**src/rtl/mmss_set_counter.sv**
```systemverilog
// mmss_set_counter: settable mm:ss time base with synchronised, debounced set buttons
// clk_100MHZ, reset  : system clock, asynchronous active-high reset
// tick_1hz           : one-cycle enable per second
// btn_mode, btn_inc  : raw push-buttons (mode cycle, field increment)
// sec1/sec2/min1/min2: BCD time digits
// mode, edit_mask    : 00 RUN / 01 SET_MIN / 10 SET_SEC, digits currently being set
module mmss_set_counter #(
  parameter int DEBOUNCE_CYCLES = 1_000_000
) (
  input  logic       clk_100MHZ,
  input  logic       reset,
  input  logic       tick_1hz,
  input  logic       btn_mode,
  input  logic       btn_inc,
  output logic [3:0] sec1,
  output logic [2:0] sec2,
  output logic [3:0] min1,
  output logic [2:0] min2,
  output logic [1:0] mode,
  output logic [3:0] edit_mask
);
  localparam int CW = $clog2(DEBOUNCE_CYCLES);
  typedef enum logic [1:0] {RUN = 2'b00, SET_MIN = 2'b01, SET_SEC = 2'b10} state_t;
  state_t r_state, w_next;
  logic [1:0] w_raw, r_s0, r_s1, r_stable, r_press;
  logic [1:0][CW-1:0] r_cnt;
  logic [3:0] r_sec1, r_min1, r_edit;
  logic [2:0] r_sec2, r_min2;
  logic w_mode_ev, w_inc_ev, w_sec_inc, w_min_inc, w_sec_wrap;
  assign w_raw = {btn_mode, btn_inc};
  // Bit 1 is mode, bit 0 is inc; the counter accepts a new level after it has
  // differed from the stable level for DEBOUNCE_CYCLES consecutive cycles.
  always_ff @(posedge clk_100MHZ or posedge reset)
    if (reset) begin
      r_s0 <= '0;
      r_s1 <= '0;
      r_stable <= '0;
      r_press <= '0;
      r_cnt <= '0;
    end else begin
      r_s0 <= w_raw;
      r_s1 <= r_s0;
      for (int i = 0; i < 2; i++) begin
        r_press[i] <= 1'b0;
        if (r_s1[i] == r_stable[i]) r_cnt[i] <= '0;
        else if (r_cnt[i] == CW'(DEBOUNCE_CYCLES - 1)) begin
          r_stable[i] <= r_s1[i];
          r_cnt[i] <= '0;
          r_press[i] <= r_s1[i];
        end else r_cnt[i] <= r_cnt[i] + 1'b1;
      end
    end
  // A mode press discards a coincident inc press.
  assign w_mode_ev = r_press[1];
  assign w_inc_ev = r_press[0] & ~r_press[1];
  assign w_sec_wrap = (r_sec1 >= 4'd9) && (r_sec2 >= 3'd5);
  assign w_sec_inc = (r_state == RUN && tick_1hz) || (r_state == SET_SEC && w_inc_ev);
  assign w_min_inc = (r_state == RUN && tick_1hz && w_sec_wrap) || (r_state == SET_MIN && w_inc_ev);
  always_comb begin
    w_next = r_state;
    if (w_mode_ev) w_next = r_state == RUN ? SET_MIN : r_state == SET_MIN ? SET_SEC : RUN;
  end
  always_ff @(posedge clk_100MHZ or posedge reset)
    if (reset) begin
      r_state <= RUN;
      r_edit <= 4'b0000;
    end else begin
      r_state <= w_next;
      r_edit <= w_next == SET_MIN ? 4'b1100 : w_next == SET_SEC ? 4'b0011 : 4'b0000;
    end
  // Out-of-range values are treated as the terminal digit so they fold back to 0.
  always_ff @(posedge clk_100MHZ or posedge reset)
    if (reset) begin
      r_sec1 <= '0;
      r_sec2 <= '0;
      r_min1 <= '0;
      r_min2 <= '0;
    end else begin
      if (w_sec_inc) begin
        r_sec1 <= r_sec1 >= 4'd9 ? 4'd0 : r_sec1 + 4'd1;
        if (r_sec1 >= 4'd9) r_sec2 <= r_sec2 >= 3'd5 ? 3'd0 : r_sec2 + 3'd1;
      end
      if (w_min_inc) begin
        r_min1 <= r_min1 >= 4'd9 ? 4'd0 : r_min1 + 4'd1;
        if (r_min1 >= 4'd9) r_min2 <= r_min2 >= 3'd5 ? 3'd0 : r_min2 + 3'd1;
      end
    end
  assign sec1 = r_sec1;
  assign sec2 = r_sec2;
  assign min1 = r_min1;
  assign min2 = r_min2;
  assign mode = r_state;
  assign edit_mask = r_edit;
endmodule

```
**config.mk**
```make
export PLATFORM = ihp-sg13g2
export DESIGN_NAME = mmss_set_counter
export DESIGN_NICKNAME = d
export VERILOG_FILES = /design/src/rtl/mmss_set_counter.sv
export SDC_FILE = /design/constraint.sdc
export NUM_CORES = 1
export LEC_CHECK = 0
export BUFFER_PORTS_ARGS = -buffer_cell sg13g2_buf_2
export CORE_MARGIN = 20
export CORE_UTILIZATION = 59
export DETAILED_ROUTE_END_ITERATION = 8
export PLACE_DENSITY = 0.87
export RECOVER_POWER = 100
export SYNTH_ARGS = -nofsm -noshare
export SYNTH_HDL_FRONTEND = slang
export SYNTH_SLANG_ARGS = --single-unit
```
**constraint.sdc**
```tcl
create_clock -name clk_100MHZ -period 1.6 [get_ports clk_100MHZ]
set_input_delay 0 -clock clk_100MHZ [delete_from_list [all_inputs] [get_ports clk_100MHZ]]
set_output_delay 0 -clock clk_100MHZ [all_outputs]
set_load 0.005 [all_outputs]
```
==> results of run 1 <==
[placed cells by master, fill, tap and decap left out]
| cell | netlist | routed |
|---|---|---|
| o21ai_1 | 27 | 27 |
| nand3b_1 | 3 | 3 |
| buf_4 | 0 | 1 |
| or2_1 | 1 | 1 |
| and4_1 | 5 | 5 |
| a22oi_1 | 1 | 1 |
| a21o_1 | 1 | 1 |
| and2_1 | 5 | 5 |
| and3_1 | 5 | 5 |
| xnor2_1 | 18 | 18 |
| a21oi_1 | 5 | 5 |
| nand2b_1 | 9 | 9 |
| nand3_1 | 15 | 15 |
| nand4_1 | 12 | 12 |
| dlygate4sd3_1 | 0 | 3 |
| xor2_1 | 22 | 22 |
| buf_8 | 0 | 16 |
| nor2b_1 | 4 | 4 |
| buf_2 | 0 | 4 |
| nor2_1 | 50 | 50 |
| buf_1 | 5 | 34 |
| nor4_1 | 5 | 5 |
| inv_1 | 14 | 28 |
| nor3_1 | 7 | 7 |
| nand2_1 | 20 | 20 |
| nor4_2 | 2 | 2 |
| dfrbpq_1 | 66 | 66 |
| mux2_1 | 2 | 2 |
[power by group through the flow]
| stage | clock [uW] | combinational [uW] | sequential [uW] |
|---|---|---|---|
| after floorplan | 0 | 112 | 2430 |
| after global placement | 0 | 196 | 2430 |
| after detailed placement | 0 | 204 | 2440 |
| after CTS | 1260 | 209 | 2420 |
| after global routing | 1330 | 212 | 2430 |
| final | 1240 | 190 | 2420 |
[worst paths after layout]
check                                          end  depth (start not counted)
min reg2reg                      r_s1[0]$_DFF_PP0_                          0
min                            sec2[1]$_DFFE_PP0P_                          5
max reg2reg                    r_cnt[18]$_DFF_PP0_                          5
max                            r_cnt[18]$_DFF_PP0_                          5
max in group asynchronous      r_cnt[35]$_DFF_PP0_                          5
min in group asynchronous  r_stable[1]$_DFFE_PP0P_                          3
[area by class of cell]
cell class                 count  area (um^2)  area share (%)
inverter                      14         76.2            1.21
timing repair buffer          41          332            5.25
sequential                    66         3230            51.1
clock inverter                14         76.2            1.21
clock buffer                  17          392            6.20
multi-input combinational    219         2210            35.0
[metrics by stage]
stage | instances | power (uW) | hold WS (ns)
CTS | 371 | 3890 | 0.0498
global route | 371 | 3970 | 0.0716
detailed placement | 337 | 2640 | 0.0914
global placement | 337 | 2630 | 0.0921
floorplan | 304 | 2540 | 0.0322
finish | 371 | 3850 | 0.0763
[worst register-to-register path: stages, from the launching register on]
cell and delay [ns]:
dfrbpq_1 0.24, nand4_1 0.17, nor4_2 0.39, nand4_1 0.23
xor2_1 0.14, nor2_1 0.06
[logic make-up (layout without fill, tap and decap cells)]
logic type             Yosys count  in the layout
multiplexers                     2              2
XOR/XNOR                        40             40
AND/OR/NAND/NOR                143            143
buffers and inverters           19             86
AO/OA/AOI/OAI                   34             34
flip-flops                      66             66
[per-layer routing]
metal / vias to the layer above / wire length (um) / GRT usage [%]
Metal2: 996 / 4240 / 16.2
Metal4: 0 / 264 / 0
Metal5: - / 0 / 0
Metal3: 46 / 3350 / 9.51
Metal1: 1207 / - / -
[state kept, by name, summed over array words and instances (netlist names)]
name / cells
r_cnt: 40
min1: 4
sec1: 4
min2: 3
sec2: 3
edit_mask: 2
mode: 2
r_press: 2
r_s0: 2
r_s1: 2
r_stable: 2
==> flow_metrics.tcl, run 1 <==
set metrics [dict create \
    die_h_um 137 \
    cp_data_required_time_ns 1.81 \
    netlist_area_um2 5560 \
    start_util_pct 63.5 \
    switchingPower_uw 643 \
    r2r_slack_ns 0.25 \
    path_delay_family "simple AND/OR/NAND/NOR gates" \
    tapCellCount 0 \
    worstPathCellList "nand4_1 > nor4_2 > nand4_1 > xor2_1 > nor2_1" \
    port_buffers 24 \
    dpl-instance-area_um2 5840 \
    violations "fanout limit" \
    slew_violations 0 \
    synth_comb_area_leader "simple AND/OR/NAND/NOR gates" \
    criticalPathCategory "reg2reg" \
    cts_tree "built" \
    avgSynthCellArea_um2 18.3 \
    min_period_ns 1.35 \
    wl_per_cell_um 21.2 \
    fill_cells 372 \
    cpMaxStageDelayCell "nor4_2" \
    cts.clk_slew.worst_paths_ns 0.03 \
    synth_compound_area_share_pct 5.65 \
    power_frac_seq_pct 62.8 \
    synthMuxAreaShare_pct 0.653 \
    n_antenna_cell 0 \
    die_w_um 137 \
    setup.worst_path.start "r_cnt[0]$_DFF_PP0_" \
    reg2reg_from "r_cnt[0]$_DFF_PP0_" \
    grt_pass1_wl_um 13600 \
    via_per_inst 6.06 \
    min_path_type "in2reg" \
    yosys.area.top_type_share_pct 58.2 \
    ir_drop_mv 5.77 \
    synthSimpleGateAreaFrac_pct 23.1 \
    num_rows 24 \
    yosysMostFrequentCell "dfrbpq_1" \
    syn-num-nets 309 \
    path_buf_inv 0 \
    finalCritPeriodShare_pct 84.4 \
    dieArea_um2 18800 \
    synth_flop_cell "dfrbpq_1" \
    antenna_found_initial 0 \
    power_density_nw_per_um2 608 \
    fmax_ghz 0.741 \
    synthDistinctLibCells 24 \
    core_area_um2 8750 \
    critPathMaxFanout 8 \
    drv_fanout 1 \
    cts_num_sinks 66 \
    grt_overflow 0 \
    p_int_uw 3200 \
    drt_iter0_markers 151 \
    pin_count 25 \
    max_stage_delay_ns 0.39 \
    slew_headroom_pct 84.3 \
    nNetsFinal 364 \
    synth_area_leaders "dfrbpq_1, nor2_1, xor2_1, xnor2_1, o21ai_1" \
    switching_share_pct 16.7 \
    outcome "finished with violations" \
    post_cts.repair.setup_buffers 0 \
    area_growth_pct 13.7 \
    grt_pass1_vias 2295 \
    rsz0062_at_grt "no" \
    place_hpwl_um 5670 \
    ant_nets 0 \
    synth-seq-cells 66 \
    numCtsBuffers 17 \
    finalHoldViolations 0 \
    grt_start_max_net_pins 17 \
    worst_pin_slew_ns 0.394 \
    power.leakage_uw 0.190 \
    synth-xor-area-share_pct 10.4 \
    combPwrFrac_pct 5.0 \
    final-setup-viol-count 0 \
    clockRootBuffer "buf_4" \
    critPathMostFrequentCell "nand4_1" \
    start_kind "flop" \
    drc 0 \
    crit_arrival_ns 1.56 \
    ys_warn_count 1 \
    final_area_um2 6320 \
    wl_um 7850 \
    end_kind "flop" \
    synthCells 304 \
    ys_seq_area_share_pct 58.2 \
    grtUsageTotal_pct 6.21 \
    synth_common_cells "dfrbpq_1, nor2_1, o21ai_1" \
    place_congestion 0.522 \
    dr.pass1.iters 4 \
    fin_ws_ns 0.250 \
    hp-start "tick_1hz" \
    cts_max_level 4 \
    cts_hold_buf 3 \
    maxCapViolCount 0 \
    clock_latency_ns 0.33 \
    dp_slack_ns 0.275 \
    skew_ns 0.00787 \
    post_cts_resized 0 \
    utilization_pct 72.2 \
    finalSetupTns_ns 0 \
    yosys.area.top_type "dfrbpq_1" \
    power.clock.fraction_pct 32.2 \
    vias 2249 \
    clockBufferDepth 2 \
    drive_gt1_share_pct 6.20 \
]
No activity file was read; power rests on OpenSTA's default activity.
==> run 2, diff against run 1 <==
Settings changed: ABC_AREA from default to 1, CORE_UTILIZATION 59 to 58, PLACE_DENSITY 0.87 to 0.86.
Clock period 1.6 ns to 1.31 ns, I/O delays scaled along.
==> run 2 against run 1 <==
  * Critical endpoint is now r_cnt[39]$_DFF_PP0_
  * Synthesized cell count grew 7.6%
  * Flip-flop and latch count is the same
  * Clock-buffer cell count unchanged
  * First-iteration DRC count up 22%
  * Highest routed layer is now Metal5
  * Critical path depth is 8 higher
  * Global-route usage increased by 0.96 points
  * Combinational power increased by 120%
  * Final area up 5.9%
  * The run ends with fanout limit, setup timing unresolved
  * Clock power increased by 23%
==> flow_metrics.tcl, run 2 <==
set metrics [dict create \
    outcome "finished with violations" \
    violations "fanout limit, setup timing" \
    die_w_um 136 \
    clockBufferDepth 2 \
    grt_pass1_wl_um 14900 \
    core_area_um2 8710 \
    cts_max_level 4 \
    critPathMaxFanout 4 \
    fmax_ghz 0.618 \
    cts_tree "built" \
    place_hpwl_um 6110 \
    hp-start "tick_1hz" \
    min_period_ns 1.62 \
    crit_arrival_ns 1.82 \
    max_stage_delay_ns 0.19 \
    wl_metal4_um 749 \
    yosys.area.top_type "dfrbpq_1" \
    tapCellCount 0 \
    wl_metal3_um 3720 \
    port_buffers 24 \
    drv_fanout 1 \
    reg2reg_from "r_cnt[20]$_DFF_PP0_" \
    power_density_nw_per_um2 732 \
    yosysMostFrequentCell "dfrbpq_1" \
    synth_flop_cell "dfrbpq_1" \
    wl_metal2_um 5090 \
    numCtsBuffers 17 \
    dp_slack_ns -0.158 \
    grt_start_max_net_pins 17 \
    hold_slack_ns 0.0599 \
    antenna_found_initial 0 \
    holdPathStages 4 \
    finalCritPeriodShare_pct 124 \
    fill_cells 329 \
    avgSynthCellArea_um2 16.5 \
    wl_per_cell_um 21.3 \
    pin_count 25 \
    synth-seq-cells 66 \
    place_congestion 0.468 \
    largest_register "r_cnt" \
    nNetsFinal 442 \
    start_util_pct 61.9 \
    via_per_inst 5.89 \
    yosys.area.top_type_share_pct 60.0 \
    rr_endpoint "r_cnt[39]$_DFF_PP0_" \
    hold_path_end "sec1[0]$_DFFE_PP0P_" \
    cp_data_required_time_ns 1.51 \
    cpMaxStageDelayCell "dfrbpq_2" \
    area_growth_pct 24.2 \
    slew_headroom_pct 89.7 \
    min_path_type "in2reg" \
    num_rows 24 \
    synthDistinctLibCells 23 \
    syn-num-nets 332 \
    power.leakage_uw 0.175 \
    netlist_area_um2 5390 \
    grt_pass1_vias 2537 \
    finalHoldViolations 0 \
    ant_nets 0 \
    end_kind "flop" \
    ys_seq_area_share_pct 60.0 \
    clockRootBuffer "buf_4" \
    stdcell_count 449 \
    drive_gt1_share_pct 18.3 \
    dr.pass1.iters 4 \
    ir_drop_mv 5.28 \
    r2r_slack_ns -0.31 \
    worstPathCellList "nand2_2 > nor3_2 > nand4_1 > buf_2 > nor3_2 > nand3_1 > nor3_2 > nand3_1 > buf_1 > nor3_2 > nand2_2 > nand2b_2 > nor2b_2" \
    grt_overflow 0 \
    n_antenna_cell 0 \
    final_area_um2 6700 \
    die_h_um 136 \
    drc 0 \
    dpl-instance-area_um2 5930 \
    cts_num_sinks 66 \
    fin_ws_ns -0.308 \
    skew_ns 0.00608 \
    rsz0062_at_grt "yes" \
    critPathMostFrequentCell "nor3_2" \
    start_kind "flop" \
    mostFrequentLayoutCell "buf_1" \
    clock_latency_ns 0.33 \
    dieArea_um2 18600 \
    criticalPathCategory "reg2reg" \
    worst_pin_slew_ns 0.258 \
    most-common-layout-cells "buf_1, dfrbpq_1, inv_1" \
    r2r_cells 13 \
    final-setup-viol-count 15 \
    maxCapViolCount 0 \
    cts.clk_slew.worst_paths_ns 0.03 \
    largest_reg_flops 40 \
    post-place-cells 394 \
    vias 2646 \
    synth_area_leaders "dfrbpq_1, nor2_1, nor3_1, inv_1, nand2_1" \
    synthCells 327 \
    slew_violations 0 \
    ys_warn_count 1 \
    synth_common_cells "dfrbpq_1, inv_1, nor2_1" \
    drt_iter0_markers 184 \
    grtUsageTotal_pct 7.17 \
    wl_um 9570 \
    utilization_pct 76.9 \
]
## run 2: cell types whose count changed in the layout (fill, tap and decap cells not counted), sizes merged, moves of 6 or more
cell   previous run  this run
buf              55       111
inv              28        67
nor3              7        40
xor2             22         2
xnor2            18         0
nand2            20        32
o21ai            27        19
nand4            12         5
a21oi             5        11
## run 2: stage by stage
| step | power [uW] | setup TNS [ns] |
|---|---|---|
| after global routing | 5070 | -4.55 |
| after floorplan | 3230 | -1.66 |
| final | 4900 | -2.59 |
| after CTS | 4930 | -1.92 |
| after global placement | 3390 | -0.547 |
| after detailed placement | 3420 | -1.18 |
## run 2: power by group
| group | total [uW] | internal [uW] | switching [uW] |
|---|---|---|---|
| Combinational | 414 | 162 | 252 |
| Clock | 1530 | 950 | 577 |
| Sequential | 2960 | 2910 | 56.6 |
| Total | 4900 | 4020 | 885 |
## run 2: final cells by class
class                   count  area, um^2  area share, %
flip-flops and latches     66        3240           48.4
clock inverters            14        76.2           1.14
repair buffers             97         757           11.3
inverters                  53         307           4.58
multi-input cells         202        1920           28.7
clock buffers              17         392           5.85
## run 2: worst max-delay path by stage
stage	end	from	slack [ns]
final	r_cnt[39]$_DFF_PP0_	r_cnt[20]$_DFF_PP0_	-0.31
after global routing	r_cnt[39]$_DFF_PP0_	r_cnt[20]$_DFF_PP0_	-0.42
after CTS	r_cnt[37]$_DFF_PP0_	r_cnt[20]$_DFF_PP0_	-0.22
after detailed placement	r_cnt[17]$_DFF_PP0_	r_cnt[2]$_DFF_PP0_	-0.16
after global placement	r_cnt[17]$_DFF_PP0_	r_cnt[0]$_DFF_PP0_	-0.10
after floorplan	r_cnt[19]$_DFF_PP0_	r_cnt[0]$_DFF_PP0_	-0.24
## run 2: layer usage
layer / part of all wire [%] / global-route usage, % / up-vias
Metal3: 39 / 10.2 / 104
Metal4: 7.8 / 0.436 / 2
Metal1: - / - / 1351
Metal2: 53 / 19.2 / 1189
Metal5: 0.14 / 0 / -
## run 2: critical path: cells and delay by family, from the launching register on
family	cells	cell delay (ns)
buffers and inverters	2	0.22
DFF	1	0.19
and+or+nand+nor	11	1.11
## run 2: logic make-up after synthesis
kind of cell | after synthesis | synth area share [%]
xor+xnor | 2 | 0.538
compound gates | 32 | 5.45
simple gates | 168 | 27.9
buf+inv | 59 | 6.16
flops | 66 | 60.0
## run 2: what timing repair did
action / 4_1_cts / 5_1_grt
resized for setup: 14 / 28
cloned: 0 / 0
hold buffers: 3 / 0
endpoints found under the setup margin: 13 / 26
pin swaps: 6 / 6
setup buffers: 27 / 11
endpoints found under the hold margin: 6 / 0
==> run 3, diff against run 2 <==
Settings changed: ABC_AREA 1 to 0, CORE_UTILIZATION 58 to 59, PLACE_DENSITY 0.86 to 0.87.
==> run 3 against run 2 <==
  * The run ends with fanout limit unresolved
  * Global-route usage is 0.91 points lower
  * Maximum frequency is 31% higher
  * Core utilization is 3.8 points lower
  * Cell count is 15% lower
  * Flip-flop and latch count stayed put
  * Power is 4.1% lower
  * Die area is 0.96% higher
  * Non-clock buffer count is 45 lower
==> flow_metrics.tcl, run 3 (synthesis gave the netlist of run 1 again) <==
set metrics [dict create \
    core_area_um2 8750 \
    worst_pin_slew_ns 0.333 \
    finalHoldViolations 0 \
    mostFrequentLayoutCell "dfrbpq_1" \
    holdPathStages 5 \
    power_density_nw_per_um2 736 \
    rsz0062_at_grt "no" \
    hold_path_end "sec2[1]$_DFFE_PP0P_" \
    die_h_um 137 \
    place_hpwl_um 5810 \
    grt_pass1_vias 2208 \
    final_area_um2 6400 \
    grt_overflow 0 \
    r2r_slack_ns 0.07 \
    end_kind "flop" \
    largest_reg_flops 40 \
    clockRootBuffer "buf_4" \
    cp_data_required_time_ns 1.52 \
    drv_fanout 1 \
    max_stage_delay_ns 0.30 \
    slew_violations 0 \
    nNetsFinal 375 \
    outcome "finished with violations" \
    cts_tree "built" \
    most-common-layout-cells "dfrbpq_1, nor2_1, buf_1" \
    dr.pass1.iters 4 \
    drt_iter0_markers 176 \
    place_congestion 0.520 \
    cpMaxStageDelayCell "nor4_2" \
    wl_per_cell_um 21.8 \
    num_rows 24 \
    min_path_type "in2reg" \
    grt_pass1_wl_um 13400 \
    post_cts_resized 0 \
    critPathMostFrequentCell "nand4_1" \
    fill_cells 364 \
    critPathMaxFanout 8 \
    dieArea_um2 18800 \
    numCtsBuffers 17 \
    die_w_um 137 \
    antenna_found_initial 0 \
    cts_max_level 4 \
    grt_start_max_net_pins 17 \
    area_growth_pct 15.0 \
    post-place-cells 345 \
    maxCapViolCount 0 \
    wl_um 8330 \
    vias 2354 \
    rr_endpoint "r_cnt[19]$_DFF_PP0_" \
    crit_arrival_ns 1.45 \
    clock_latency_ns 0.33 \
    worstPathCellList "nand4_1 > nor4_2 > nand4_1 > xor2_1 > nor2_1" \
    n_antenna_cell 0 \
    slew_headroom_pct 86.7 \
    finalCritPeriodShare_pct 94.6 \
    port_buffers 24 \
    start_util_pct 63.5 \
    drc 0 \
    cts.clk_slew.worst_paths_ns 0.03 \
    hp-start "tick_1hz" \
    largest_register "r_cnt" \
    min_period_ns 1.24 \
    dpl-instance-area_um2 5900 \
    r2r_cells 5 \
    fin_ws_ns 0.0710 \
    ant_nets 0 \
    skew_ns 0.00247 \
    final-setup-viol-count 0 \
    tapCellCount 0 \
    power.leakage_uw 0.187 \
    ir_drop_mv 14.7 \
    finalSetupTns_ns 0 \
    via_per_inst 6.16 \
    criticalPathCategory "reg2reg" \
    reg2reg_from "r_cnt[0]$_DFF_PP0_" \
    drive_gt1_share_pct 6.28 \
    dp_slack_ns 0.0624 \
    stdcell_count 382 \
    start_kind "flop" \
    clockBufferDepth 2 \
    violations "fanout limit" \
    cts_num_sinks 66 \
    pin_count 25 \
    grtUsageTotal_pct 6.26 \
    seqCellArea_um2 3230 \
    fmax_ghz 0.807 \
    multi_input_area_um2 2210 \
]
-- run 3: power breakdown --
| group | internal, uW | switching (uW) |
|---|---|---|
| Combinational | 103 | 150 |
| Sequential | 2860 | 77.6 |
| Clock | 951 | 560 |
-- run 3: worst max path at each step --
stage / slack (ns) / to / cells past startpoint / from
finish: 0.07 / r_cnt[19]$_DFF_PP0_ / 5 / r_cnt[0]$_DFF_PP0_
global route: 0.007 / r_cnt[19]$_DFF_PP0_ / 5 / r_cnt[1]$_DFF_PP0_
CTS: 0.06 / r_cnt[19]$_DFF_PP0_ / 5 / r_cnt[0]$_DFF_PP0_
detailed placement: 0.06 / r_cnt[19]$_DFF_PP0_ / 5 / r_cnt[2]$_DFF_PP0_
global placement: 0.12 / r_cnt[18]$_DFF_PP0_ / 5 / r_cnt[0]$_DFF_PP0_
floorplan: 0.19 / r_cnt[17]$_DFF_PP0_ / 5 / r_cnt[1]$_DFF_PP0_
-- run 3: critical path: cells and delay by family (launching register included) --
kind,cells,cell delay [ns]
xor gates and xnor gates,1,0.14
DFF,1,0.23
and+or+nand+nor,4,0.75
-- run 3: area by class of cell --
cell class                      count  share of cell area, %
Sequential cell                    66                   50.6
Timing Repair Buffer               52                   6.33
Clock buffer                       17                   6.13
Multi-Input combinational cell    219                   34.6
Inverter                           14                   1.19
Clock inverter                     14                   1.19
-- run 3: through the flow --
step                      utilization [%]  hold slack, ns  power, uW
after floorplan                         -          0.0322       3100
after global placement               67.5          0.0918       3220
after detailed placement             67.5          0.0911       3240
after CTS                            73.2          0.0711       4750
after global routing                 73.1          0.0876       4860
final                                73.1          0.0987       4700
-- run 3: timing repair --
| action | CTS | global route |
|---|---|---|
| setup buffers | 0 | 4 |
| setup endpoints to repair | 0 | 7 |
| endpoints found under the hold margin | 2 | 0 |
| hold buffers | 2 | 0 |
-- run 3: metal layers --
metal | track usage (%) | vias to the layer above | wire (um)
Metal5 | 0 | - | 0
Metal4 | 0 | 0 | 487
Metal3 | 8.72 | 85 | 3450
Metal1 | - | 1226 | -
Metal2 | 17.4 | 1043 | 4400
